[config.mk]
export PLATFORM = ihp-sg13g2
export DESIGN_NAME = serial_adder
export DESIGN_NICKNAME = d
export VERILOG_FILES = /design/src/rtl/serial_adder_pkg.sv /design/src/rtl/serial_adder_fa_cell.sv /design/src/rtl/serial_adder.sv
export SDC_FILE = /design/constraint.sdc
export NUM_CORES = 1
export LEC_CHECK = 0
export ABC_AREA = 1
export BUFFER_PORTS_ARGS = -buffer_cell sg13g2_buf_4
export CAP_MARGIN = 10
export CORE_MARGIN = 22
export CORE_UTILIZATION = 45
export CTS_BUF_LIST = sg13g2_buf_16
export CTS_CLUSTER_DIAMETER = 30
export CTS_CLUSTER_SIZE = 8
export DETAILED_ROUTE_END_ITERATION = 16
export PLACE_DENSITY = 0.67
export SETUP_SLACK_MARGIN = 0.02
export SYNTH_ARGS = -nofsm -noshare
export SYNTH_HDL_FRONTEND = slang
export SYNTH_HIERARCHICAL = 1
export SYNTH_SLANG_ARGS = --single-unit
[constraint.sdc]
create_clock -name clk -period 1.1 [get_ports clk]
set_input_delay 0.11 -clock clk [delete_from_list [all_inputs] [get_ports clk]]
set_output_delay 0.11 -clock clk [all_outputs]
set_load 0.05 [all_outputs]
[src/rtl/serial_adder_pkg.sv]
// Shared types and defaults for the bit-serial adder.
package serial_adder_pkg;

  // Controller states: wait for start, add one bit per cycle, present result.
  typedef enum logic [1:0] {
    ST_IDLE  = 2'd0,
    ST_SHIFT = 2'd1,
    ST_DONE  = 2'd2
  } state_e;

  // Default operand/sum width.
  localparam int unsigned DEFAULT_WIDTH = 8;

endpackage

[src/rtl/serial_adder_fa_cell.sv]
// Combinational one-bit full adder used for each serial addition step.
module fa_cell (
  input  logic a,
  input  logic b,
  input  logic cin,
  output logic sum,
  output logic cout
);

  // Sum is the parity of the inputs; carry is their majority.
  always_comb begin
    sum  = a ^ b ^ cin;
    cout = (a & b) | (a & cin) | (b & cin);
  end

endmodule

[src/rtl/serial_adder.sv]
// Bit-serial adder: adds two WIDTH-bit operands plus carry-in, LSB first,
// one bit per cycle, and registers the result when the last bit is done.
module serial_adder
  import serial_adder_pkg::*;
#(
  parameter int unsigned WIDTH = DEFAULT_WIDTH
) (
  input  logic             clk,
  input  logic             rst,
  input  logic             start,
  input  logic [WIDTH-1:0] a,
  input  logic [WIDTH-1:0] b,
  input  logic             cin,
  output logic             busy,
  output logic             done,
  output logic [WIDTH-1:0] sum,
  output logic             cout
);

  localparam int unsigned CW = $clog2(WIDTH) + 1;
  localparam logic [CW-1:0] CNT_LAST = CW'(WIDTH - 1);

  state_e           state_q, state_d;
  logic [CW-1:0]    cnt_q, cnt_d;
  logic [WIDTH-1:0] a_sh_q, a_sh_d;
  logic [WIDTH-1:0] b_sh_q, b_sh_d;
  logic [WIDTH-1:0] res_q, res_d;
  logic [WIDTH-1:0] sum_q, sum_d;
  logic             carry_q, carry_d;
  logic             cout_q, cout_d;
  logic             fa_s, fa_co;

  fa_cell u_fa (
    .a    (a_sh_q[0]),
    .b    (b_sh_q[0]),
    .cin  (carry_q),
    .sum  (fa_s),
    .cout (fa_co)
  );

  // Next-state and datapath control; result registers only move on the final step.
  always_comb begin
    state_d = state_q;
    cnt_d   = cnt_q;
    a_sh_d  = a_sh_q;
    b_sh_d  = b_sh_q;
    res_d   = res_q;
    sum_d   = sum_q;
    carry_d = carry_q;
    cout_d  = cout_q;
    unique case (state_q)
      ST_IDLE: begin
        if (start) begin
          state_d = ST_SHIFT;
          a_sh_d  = a;
          b_sh_d  = b;
          carry_d = cin;
          cnt_d   = '0;
        end
      end
      ST_SHIFT: begin
        res_d   = {fa_s, res_q[WIDTH-1:1]};
        carry_d = fa_co;
        a_sh_d  = a_sh_q >> 1;
        b_sh_d  = b_sh_q >> 1;
        cnt_d   = cnt_q + CW'(1);
        if (cnt_q == CNT_LAST) begin
          state_d = ST_DONE;
          sum_d   = res_d;
          cout_d  = fa_co;
        end
      end
      ST_DONE: begin
        state_d = ST_IDLE;
      end
      default: begin
        state_d = ST_IDLE;
      end
    endcase
  end

  // State and datapath registers with synchronous reset.
  always_ff @(posedge clk) begin
    if (rst) begin
      state_q <= ST_IDLE;
      cnt_q   <= '0;
      a_sh_q  <= '0;
      b_sh_q  <= '0;
      res_q   <= '0;
      sum_q   <= '0;
      carry_q <= 1'b0;
      cout_q  <= 1'b0;
    end else begin
      state_q <= state_d;
      cnt_q   <= cnt_d;
      a_sh_q  <= a_sh_d;
      b_sh_q  <= b_sh_d;
      res_q   <= res_d;
      sum_q   <= sum_d;
      carry_q <= carry_d;
      cout_q  <= cout_d;
    end
  end

  // Status flags decode directly from the registered state.
  always_comb begin
    busy = (state_q == ST_SHIFT);
    done = (state_q == ST_DONE);
    sum  = sum_q;
    cout = cout_q;
  end

endmodule

== Word level (Yosys, flattened, before mapping) ==
Cells that the tools add are included.

* Input bits: 20
* Output and inout bits: 11
* Register bits after elaboration: 40
* Logic and storage cells: 37

* Add/sub/neg operators: 1
* Reduce and logical (&&, ||, !) cells: 5
* Equality and inequality tests: 5
* Multiplexer cells: 11
* Bitwise gates (word level): 7

{| class="wikitable"
|+ Operator list
! operator !! number
|-
| $pmux 8 s2 || 2
|-
| $mux 8 || 2
|-
| $pmux 4 s2 || 1
|-
| $reduce_and 2->1 || 3
|-
| $add 4x1->4 const B || 1
|-
| $eq 4x3->1 const B || 1
|-
| $mux 2 || 2
|-
| $mux 4 || 1
|-
| $pmux 2 s2 || 1
|-
| $and 1x1->1 || 3
|-
| $eq 2x1->1 const B || 1
|-
| $eq 2x2->1 const B || 1
|-
| $logic_not 2->1 || 1
|-
| $ne 2x1->1 const B || 1
|-
| $ne 2x2->1 const B || 1
|-
| $or 1x1->1 || 2
|-
| $pmux 1 s2 || 1
|-
| $reduce_bool 2->1 || 1
|-
| $xor 1x1->1 || 2
|-
| $mux 1 || 1
|}

== Logic depth before layout (Yosys ltp) ==
Gate-level depths: netlist of run 1.

* Depth in word-level cells: 4
* Gate-level depth with buffers: 7
* Gate-level depth less buffers: 5

== Modules after synthesis ==
The synthesis of run 1 kept the hierarchy.

{| class="wikitable"
|+ By module, submodules not included
! module !! seq. area each (sq um) !! instances !! cells an instance !! area each (sq um)
|-
| serial_adder || 1910.6 || 1 || 206 || 3418.3
|-
| fa_cell || 0.0 || 1 || 7 || 63.5
|}

== Least setup slack after synthesis of run 1 ==
No wires, ideal clock.

* Kind: reg-to-reg
* From: reg state_q[0]
* To: reg res_q[4]
* Clock period less this slack: 0.866 ns
* Path slack: 0.234 ns
* Setup time: 0.125 ns
* Required time: 0.975 ns
* Arrival time: 0.740 ns
* Cell stages (with the launch flop): 7
* Buffers on the path: 2
* Cell sequence: dfrbpq_1 inv_4 nor2_2 buf_4 buf_2 o21ai_1 a21oi_1

* Longest elaborated chain between the ends: 1

{| class="wikitable"
|+ RTL lines
! item !! RTL line !! text
|-
| start: declaration || serial_adder.sv:23 || <nowiki>state_e state_q, state_d;</nowiki>
|-
| start signal: assignment || serial_adder.sv:94 || <nowiki>state_q <= state_d;</nowiki>
|-
| $eq 2x1->1 || -- ||
|-
| net busy || serial_adder.sv:14 || <nowiki>output logic busy,</nowiki>
|-
| end signal: assignment || serial_adder.sv:98 || <nowiki>res_q <= res_d;</nowiki>
|-
| end: declaration || serial_adder.sv:27 || <nowiki>logic [WIDTH-1:0] res_q, res_d;</nowiki>
|}

The timed path passes the listed nets, and every way through them passes these cells.
A chain may end at the register's enable or synchronous reset.

== Worst setup path after layout of run 1 ==
* From: reg state_q[0]
* To: reg b_sh_q[5]

* Longest elaborated chain between the ends: 3
* Elaborated cells on any way between the ends: 6
* Those cells by class: 2 x eq/ne; 1 x mux; 3 x reduce/logical

{| class="wikitable"
|+ RTL lines
! item !! RTL line !! text
|-
| $eq 2x1->1 / $logic_not 2->1 (equally long branches) || serial_adder.sv:51 || <nowiki>unique case (state_q)</nowiki>
|-
| $reduce_bool 2->1 (no source line) / $ne 2x2->1 (equally long branches) || -- ||
|-
| $reduce_and 2->1 (no source line) || -- ||
|-
| end signal: assignment || serial_adder.sv:97 || <nowiki>b_sh_q <= b_sh_d;</nowiki>
|-
| end: declaration || serial_adder.sv:26 || <nowiki>logic [WIDTH-1:0] b_sh_q, b_sh_d;</nowiki>
|}

Parallel ways exist; a longest one is shown, timed or not.

==> metrics.txt, run 1 <==
Peak Freq 1008 MHz; R2R cell count 7; CP endpoint kind flip-flop; yosys warns 4; first-pass GRT wire length 9.612 mm; initial antenna violation count 0; Clock Root Buffer buf_16; gr usage total 0.04980; CP startpoint kind flip-flop; num rows 23; power share of the clock group 0.410; DRC 0; Clock transition at path regs 20 ps; post-synth top area share 0.5487; Core Box Area 7637 sq um; CP required 1130 ps; via/cell ratio 5.211; Final period util 0.9019; cts hold-fix bufs 0; status complete, no violations; Syn Inst Count 213; hold path endpoint b_sh_q[7]$_SDFFE_PP0P_; max-fanout violation count 0; first drt pass iteration count 4; Die ar. 17410 sq um; Reg2Reg Setup Slack 110 ps; Antenna Cells 0; syn_area_per_cell 16.35 sq um; global placer's final weighted congestion 0.4799; Sw Share 0.1648; Hold Crit Class in -> reg; Slew @ Worst Pin 265.0 ps; Die H 132.0 um; FF-to-FF End b_sh_q[5]$_SDFFE_PP0P_; clk sinks 39; Setup violations, final 0; cell area power density 864.7 nW/um^2; Tmin final 992.1 ps; average wire per standard cell 19.23 um; Seq pwr share 0.518; max cap viols 0; sum of negative setup slack 0 ps; share of cells above drive strength 1 0.1678; DR iter-0 viols 62; Final Hold Fails 0; Min-Delay Path Depth 2; count leader, synth a21oi_1; GRT Residual Overflow 0; Hold Path Origin rst; leading area contributor after synthesis dfrbpq_1; tapcell count 0; Most used DFF post-synth dfrbpq_1; Num CTS Buffers 9; leakage power 219.1 nW; Port Buffer Count 30; switching power total 661.2 uW; vias in the first global route 1607; Synth Register Bits 39; combinational share of power 0.073; post-synthesis sequential area ratio 0.5487; RSZ-0062 raised after global routing no; Netlist cell types 23; clk_skew 0.9202 ps; Pint 3.350 mW; CTS tree built; DP Wirelength 4.596 mm; Syn-to-layout area delta 33.25%; overall die width 132.0 um; non-filler cells, final 304; Fillers 405; WL final 5.846 mm; Antenna Violating Nets Remaining 0; Slew Viols, Final 0; pin count of the biggest net entering global routing 9; most frequent cells after synthesis 42 x a21oi_1, 39 x dfrbpq_1, 26 x nand2_1, 26 x nor2b_1, 26 x o21ai_1; initial core utilization 0.4559; Vias 1584; crit path kind reg -> reg; H-tree depth 3; synthesized area 3482 sq um; critical path peak fanout 8; Skew-Pair Late Insertion Delay 160 ps; Max VDD drop 5043 uV; largest cells by area after synthesis dfrbpq_1 55%, a21oi_1 11%, nor2b_1 6.8%; IO Count 31; placed cells 294; CTS Buffer Depth 2; fin nets 325; Worst slew margin 0.8943; crit path DAT 1020 ps; R2R Path Start state_q[0]$_SDFFE_PP0P_
==> critical path, cell delays in order, from the launching register on <==
cell and delay, ps:
dfrbpq_1 240, inv_4 60, nor2_2 60, buf_2 130, buf_1 150, nor2b_1 60
a21oi_1 80, a21oi_1 80
==> what timing repair did <==
action | CTS | global route
setup buffers | 0 | 0
resized for setup | 0 | 2
setup endpoints to repair | 0 | 1
==> registers in the layout, summed over array words and instances (netlist names) <==
register,count
a_sh_q,8
b_sh_q,8
carry_q,1
cnt_q,4
cout,1
res_q,7
state_q,2
sum,8
==> worst max path at each step <==
stage | start | to | slack (ps) | depth (start not counted)
finish | state_q[0]$_SDFFE_PP0P_ | b_sh_q[5]$_SDFFE_PP0P_ | 110 | 7
global route | state_q[0]$_SDFFE_PP0P_ | b_sh_q[5]$_SDFFE_PP0P_ | 20 | 7
CTS | state_q[0]$_SDFFE_PP0P_ | busy | 20 | 5
detailed placement | state_q[0]$_SDFFE_PP0P_ | b_sh_q[5]$_SDFFE_PP0P_ | 110 | 7
global placement | state_q[0]$_SDFFE_PP0P_ | sum[6]$_SDFFE_PP0P_ | 160 | 6
floorplan | state_q[0]$_SDFFE_PP0P_ | res_q[4]$_SDFFE_PP0P_ | 230 | 6
==> per-layer routing <==
| layer | track usage | vias to the layer above | wire length, um |
|---|---|---|---|
| Metal1 | - | 899 | - |
| Metal2 | 0.1378 | 663 | 3353 |
| Metal3 | 0.07004 | 22 | 2357 |
| Metal4 | 0 | 0 | 135 |
| Metal5 | 0 | - | 0 |
==> cell families (layout without fill, tap and decap cells) <==
group,after synthesis,after routing,synth area share
compound gates,69,69,0.1813
xor+xnor,1,1,0.004169
buf+inv,26,79,0.07035
flops,39,39,0.5487
other cells,1,39,0.002084
simple gates,77,77,0.1933
==> layout by cell type (no fill, tap or decap), types with 2 or more instances in the layout <==
cell / synthesis / routed
a21oi_1: 42 / 42
tiehi: 1 / 39
buf_2: 6 / 6
o21ai_1: 26 / 26
nand2_2: 2 / 2
nand2_1: 26 / 26
nor2_1: 3 / 3
inv_1: 11 / 12
nand4_1: 8 / 8
nand3_1: 7 / 7
buf_4: 4 / 30
buf_1: 2 / 21
buf_16: 0 / 9
dfrbpq_1: 39 / 39
nor2b_1: 26 / 26
==> power groups by stage <==
stage / combinational (mW) / clock [mW] / sequential [mW]
finish: 0.291 / 1.64 / 2.08
global route: 0.330 / 1.72 / 2.08
CTS: 0.290 / 1.67 / 2.08
detailed placement: 0.286 / 0 / 2.09
global placement: 0.280 / 0 / 2.09
floorplan: 0.213 / 0 / 2.08
==> final cells by class <==
type                            instances  area [sq um]  share of cell area
Clock buffer                            9         408.2             0.08799
Clock inverter                          1         5.443            0.001173
Inverter                               12         70.76             0.01525
Multi-Input combinational cell        147          1319              0.2843
Sequential cell                        39          1911              0.4118
Tie cell                               39         283.0             0.06101
Timing Repair Buffer                   57         642.3              0.1384
==> stage by stage <==
stage / power, mW / utilization / cell area (sq um) / hold slack (ps) / worst slack, ps
detailed placement: 2.377 / 0.5529 / 4222 / 274.5 / 112.7
CTS: 4.042 / 0.6070 / 4636 / 103.8 / 22.57
global placement: 2.369 / 0.5529 / 4222 / 273.4 / 162.2
finish: 4.012 / 0.6075 / 4639 / 108.2 / 107.9
global route: 4.137 / 0.6075 / 4639 / 106.7 / 22.58
floorplan: 2.292 / - / 3758 / 226.1 / 234.2
Note: power is estimated with default switching activity, not from simulation.
==> run 2, diff against run 1 <==
--- a/config.mk
+++ b/config.mk
@@ -18,5 +18,4 @@
 export SETUP_SLACK_MARGIN = 0.02
 export SYNTH_ARGS = -nofsm -noshare
 export SYNTH_HDL_FRONTEND = slang
-export SYNTH_HIERARCHICAL = 1
 export SYNTH_SLANG_ARGS = --single-unit
==> run 2 against run 1 <==
Against the previous run: fmax grew 3.5%; clock power is essentially flat; final cell count shrank 3.0%; routed wire length shrank 3.7%; clock skew grew 0.87 ps; via count shrank 7.1%; critical path depth is the same; register-to-register slack gained 30 ps; sequential cell count is the same; highest routed layer unchanged.
==> metrics.txt, run 2 <==
R2R Path Start state_q[1]$_SDFFE_PP0P_; FF-to-FF End a_sh_q[6]$_SDFFE_PP0P_; max cap viols 0 (unchanged); vias in the first global route 1558 (-3.0%); slowest stage delay, CP 180 ps (-60 ps); Post-CTS Setup Bufs 0 (unchanged); crit path kind reg -> reg; Worst slew margin 0.9309 (+0.03663); CP Cell Sequence inv_2 > nand2_2 > buf_1 > buf_1 > nor2b_1 > a21oi_1 > a21oi_1; GRT Residual Overflow 0 (unchanged); DP Wirelength 4.338 mm (-5.6%); sum of negative setup slack 0 ps (unchanged); CP required 1130 ps (about the same); gr usage total 0.04926 (-0.0005393); placed cell area 4084 sq um (-3.3%); fin nets 316 (-2.8%); Die H 129.9 um (-1.5%); first drt pass iteration count 4 (unchanged); WL final 5.627 mm (-3.7%); cell area power density 867.7 nW/um^2 (+0.35%); tapcell count 0 (unchanged); Critical Path Source state_q[1]$_SDFFE_PP0P_; clk sinks 39 (unchanged); DRC 0 (unchanged); Die ar. 16880 sq um (-3.1%); Skew-Pair Late Insertion Delay 160 ps (about the same); Clock Root Buffer buf_16; leading area contributor after synthesis dfrbpq_1; switching power total 604.3 uW (-8.6%); Sw Share 0.1548 (-0.01006); post-synth top area share 0.5751 (+0.02639); Final Instance Area 4500 sq um (-3.0%); Antenna Violating Nets Remaining 0 (unchanged); Final Hold Fails 0 (unchanged); cts hold-fix bufs 0 (unchanged); Hold Crit Class in -> reg; clk_skew 1.794 ps (+0.8741 ps); Setup violations, final 0 (unchanged); Core Util, Final 0.6333 (+0.02579); R2R cell count 7 (unchanged); Peak Freq 1043 MHz (+3.5%); Core Box Area 7105 sq um (-7.0%); initial antenna violation count 0 (unchanged); total power 3.904 mW (-2.7%); most frequent cells after synthesis 39 x a21oi_1, 39 x dfrbpq_1, 32 x nand2_1; Seq pwr share 0.522 (+0.004); Syn Inst Count 208 (-2.3%); Slew Viols, Final 0 (unchanged); crit path DAT 990 ps (-30 ps); post-synthesis sequential area ratio 0.5751 (+0.02639); placed cells 285 (-3.1%); RSZ-0062 raised after global routing no; Num CTS Buffers 9 (unchanged); share of cells above drive strength 1 0.1593 (-0.008441); Critical Path Sink a_sh_q[6]$_SDFFE_PP0P_; Slew @ Worst Pin 173.1 ps (-91.84 ps); DR iter-0 viols 40 (-35%); Clock transition at path regs 20 ps (about the same); overall die width 129.9 um (-1.5%); via/cell ratio 4.986 (-4.3%); syn_area_per_cell 15.97 sq um (-2.3%); PostCTS Resize Cnt 0 (unchanged); CTS Buffer Depth 2 (unchanged); Max VDD drop 5550 uV (+10%); CTS tree built; Vias 1471 (-7.1%); Most used DFF post-synth dfrbpq_1; critical path peak fanout 8 (unchanged); Netlist cell types 18 (-22%); CP max-delay cell dfrbpq_1; power share of the clock group 0.420 (+0.010); global placer's final weighted congestion 0.4913 (+2.4%); IO Count 31 (unchanged); CP endpoint kind flip-flop; pin count of the biggest net entering global routing 9 (unchanged); most frequent cells in the layout 39 x a21oi_1, 39 x dfrbpq_1, 39 x tiehi, 32 x nand2_1, 30 x buf_4; yosys warns 1 (-3); leakage power 191.1 nW (-13%); Antenna Cells 0 (unchanged); Syn-to-layout area delta 35.45%; Final period util 0.8716 (-0.03030); Min Hold Slack 110.5 ps (+2.336 ps); largest cells by area after synthesis dfrbpq_1 58%, a21oi_1 11%, nand2_1 7.0%; synthesized area 3322 sq um (-4.6%); initial core utilization 0.4676 (+0.01164); Reg2Reg Setup Slack 140 ps (+30 ps); average wire per standard cell 19.07 um (-0.81%); CP startpoint kind flip-flop; Pint 3.300 mW (-1.5%); Placement Setup Slack 148.7 ps (+35.99 ps); combinational share of power 0.058 (-0.015); first-pass GRT wire length 9.288 mm (-3.4%); num rows 22 (-4.3%); H-tree depth 3 (unchanged); Synth Register Bits 39 (unchanged); status complete, no violations; Tmin final 958.7 ps (-33.33 ps); max-fanout violation count 0 (unchanged); Port Buffer Count 30 (unchanged); final worst slack 141.3 ps (+33.33 ps); non-filler cells, final 295 (-3.0%)
==> run 2: kinds of logic (layout without fill, tap and decap cells) <==
logic type	Yosys count	in the layout	share of synthesized area
compound gates	65	65	0.1786
buf+inv	25	74	0.05352
flops	39	39	0.5751
other cells	1	39	0.002185
simple gates	78	78	0.1906
==> run 2: worst min path at each step <==
stage                             endpoint  cells after the start             startpoint  slack, ps
CTS                    sum[0]$_SDFFE_PP0P_                      2                    rst        100
floorplan              sum[0]$_SDFFE_PP0P_                      1                    rst        160
global route        a_sh_q[7]$_SDFFE_PP0P_                      2                    rst        110
detailed placement     sum[0]$_SDFFE_PP0P_                      2                    rst        270
finish                 sum[0]$_SDFFE_PP0P_                      2                    rst        110
global placement       sum[1]$_SDFFE_PP0P_                      2  res_q[2]$_SDFFE_PP0P_        280
==> run 2: layout make-up <==
type,count,area [sq um]
inverters,14,83.46
flip-flops and latches,39,1911
clock buffers,9,408.2
multi-input cells,143,1227
fillers,380,2605
clock inverters,1,5.443
repair buffers,50,582.4
tie cells,39,283.0
==> run 2: power groups by stage <==
stage	Combinational, mW	Clock, mW	Sequential [mW]
floorplan	0.147	0	2.04
global placement	0.219	0	2.05
finish	0.225	1.64	2.04
CTS	0.224	1.66	2.04
detailed placement	0.222	0	2.05
global route	0.256	1.71	2.05
==> run 2: per-layer routing <==
| metal | wire [um] | track usage | up-vias | share of wire |
|---|---|---|---|---|
| Metal1 | - | - | 854 | - |
| Metal2 | 3065 | 0.1252 | 610 | 0.54 |
| Metal3 | 2531 | 0.07770 | 7 | 0.45 |
| Metal4 | 31 | 0 | 0 | 0.0055 |
| Metal5 | 0 | 0 | - | 0 |
==> run 2: worst max-delay path, delay by kind of cell (launching register included) <==
family / cells / cell delay (ps)
buffers and inverters: 3 / 390
DFF: 1 / 180
AOI/OAI and AO/OA: 2 / 140
and+or+nand+nor: 2 / 120
==> run 3, diff against run 2 <==
--- a/config.mk
+++ b/config.mk
@@ -6,7 +6,6 @@
 export NUM_CORES = 1
 export LEC_CHECK = 0
 export ABC_AREA = 1
-export BUFFER_PORTS_ARGS = -buffer_cell sg13g2_buf_4
 export CAP_MARGIN = 10
 export CORE_MARGIN = 22
 export CORE_UTILIZATION = 45
@@ -14,7 +13,7 @@
 export CTS_CLUSTER_DIAMETER = 30
 export CTS_CLUSTER_SIZE = 8
 export DETAILED_ROUTE_END_ITERATION = 16
-export PLACE_DENSITY = 0.67
+export DONT_BUFFER_PORTS = 1
 export SETUP_SLACK_MARGIN = 0.02
 export SYNTH_ARGS = -nofsm -noshare
 export SYNTH_HDL_FRONTEND = slang
==> run 3 against run 2 <==
Against the previous run: routed wire length down 1.3%; count of clock-buffer cells in the layout unchanged; register-to-register slack lost 30 ps; cell area fell by 6.6%; final cell count decreased by 6.1%; worst setup slack worse by 26 ps; fmax decreased by 2.6%; critical path depth stayed put; via count is 3.7% lower; total power down 0.57%; hold slack lost 81 ps.
==> metrics.txt, run 3 (synthesis gave the netlist of run 2 again) <==
status complete, no violations; initial antenna violation count 0 (unchanged); Final period util 0.8951 (+0.02349); gr usage total 0.04803 (-0.001233); most frequent cells in the layout 39 x a21oi_1, 39 x dfrbpq_1, 39 x tiehi, 32 x nand2_1, 26 x buf_1; critical path peak fanout 8 (unchanged); Setup violations, final 0 (unchanged); Peak Freq 1016 MHz (-2.6%); placed cells 265 (-7.0%); global placer's final weighted congestion 0.4830 (-1.7%); crit path DAT 1010 ps (+20 ps); max cap viols 0 (unchanged); Final Hold Fails 0 (unchanged); Die ar. 16880 sq um (unchanged); PostCTS Resize Cnt 0 (unchanged); Port Buffer Count 0 (-100%); CP required 1130 ps (about the same); first drt pass iteration count 4 (unchanged); Antenna Cells 0 (unchanged); Syn-to-layout area delta 26.54%; CP startpoint kind flip-flop; Slew @ Worst Pin 241.1 ps (+67.99 ps); sum of negative setup slack 0 ps (unchanged); CTS tree built; GRT Residual Overflow 0 (unchanged); overall die width 129.9 um (unchanged); Worst slew margin 0.9038 (-0.02712); cell area power density 923.4 nW/um^2 (+6.4%); CP Cell Sequence inv_2 > nand2_2 > buf_1 > buf_1 > nor2b_1 > a21oi_1 > a21oi_1; CP endpoint kind flip-flop; max-fanout violation count 0 (unchanged); DP Wirelength 4.297 mm (-0.95%); Max VDD drop 4928 uV (-11%); non-filler cells, final 277 (-6.1%); crit-path leading delay family buffers and inverters; Clock Root Buffer buf_16; CTS Buffer Depth 2 (unchanged); Hold Crit Class in -> reg; total power 3.882 mW (-0.57%); RSZ-0062 raised after global routing no; IO Count 31 (unchanged); Core Box Area 7105 sq um (unchanged); crit path kind reg -> reg; R2R Path Start state_q[1]$_SDFFE_PP0P_; Clock transition at path regs 20 ps (about the same); Vias 1416 (-3.7%); DRC 0 (unchanged); via/cell ratio 5.112 (+2.5%); tapcell count 0 (unchanged); Num CTS Buffers 9 (unchanged); CP bufs+invs 3 (unchanged); Die H 129.9 um (unchanged); Critical Path Source state_q[1]$_SDFFE_PP0P_; vias in the first global route 1451 (-6.9%); clk_skew 2.929 ps (+1.135 ps); Critical Path Sink b_sh_q[2]$_SDFFE_PP0P_; H-tree depth 3 (unchanged); CP Depth 7 (unchanged); share of cells above drive strength 1 0.07220 (-0.08712); fin nets 298 (-5.7%); first-pass GRT wire length 8.762 mm (-5.7%); Min Hold Slack 29.73 ps (-80.79 ps); slowest stage delay, CP 170 ps (about the same); leakage power 205.8 nW (+7.7%); Slew Viols, Final 0 (unchanged); initial core utilization 0.4676 (unchanged); average wire per standard cell 20.05 um (+5.1%); clk sinks 39 (unchanged); DR iter-0 viols 77 (+93%); Skew-Pair Late Insertion Delay 160 ps (about the same); num rows 22 (unchanged); Reg2Reg Setup Slack 120 ps (-30 ps); WL final 5.553 mm (-1.3%); FF-to-FF End b_sh_q[2]$_SDFFE_PP0P_; Tmin final 984.6 ps (+25.84 ps); CP max-delay cell dfrbpq_1; R2R cell count 7 (unchanged); Antenna Violating Nets Remaining 0 (unchanged); pin count of the biggest net entering global routing 9 (unchanged)
## run 3: area by class of cell
cell class | instances | area, sq um
Fill cell | 380 | 2901
Sequential cell | 39 | 1911
Multi-Input combinational cell | 143 | 1227
Clock buffer | 9 | 408.2
Timing Repair Buffer | 32 | 286.7
Tie cell | 39 | 283.0
Inverter | 14 | 83.46
Clock inverter | 1 | 5.443
## run 3: timing repair
item	4_1_cts	5_1_grt
hold endpoints to repair	2	1
hold buffers	1	1
setup buffers	0	0
## run 3: per-layer routing
| metal | GRT usage | wire length, um |
|---|---|---|
| Metal5 | 0 | 0 |
| Metal4 | 0 | 35 |
| Metal3 | 0.07339 | 2442 |
| Metal2 | 0.1252 | 3074 |
## run 3: worst register-to-register path, stage delays in order, from the launching register on
cell and delay (ps):
dfrbpq_1 170, inv_2 50, nand2_2 120, buf_1 150, buf_1 150, nor2b_1 80
a21oi_1 50, a21oi_1 90
## run 3: report_power, final
part	internal, mW	switching (mW)
logic	0.0753	0.121
clock network	1.19	0.459
registers	2.01	0.0271
## run 3: how the worst min path moves through the flow
stage,from,to,slack [ps],cells after the start
2_1_floorplan,rst,sum[0]$_SDFFE_PP0P_,160,1
3_3_place_gp,rst,a_sh_q[7]$_SDFFE_PP0P_,170,1
3_5_place_dp,rst,a_sh_q[7]$_SDFFE_PP0P_,170,1
4_1_cts,rst,sum[0]$_SDFFE_PP0P_,2,1
5_1_grt,rst,state_q[1]$_SDFFE_PP0P_,10,1
6_report,rst,state_q[1]$_SDFFE_PP0P_,30,1
## run 3: per-stage QoR
step | util | area [sq um] | setup WS, ps
after floorplan | - | 3598 | 228.2
after global placement | 0.5289 | 3758 | 151.5
after detailed placement | 0.5289 | 3758 | 102.2
after CTS | 0.5894 | 4188 | 104.1
after global routing | 0.5917 | 4204 | 26.48
final | 0.5917 | 4204 | 115.4
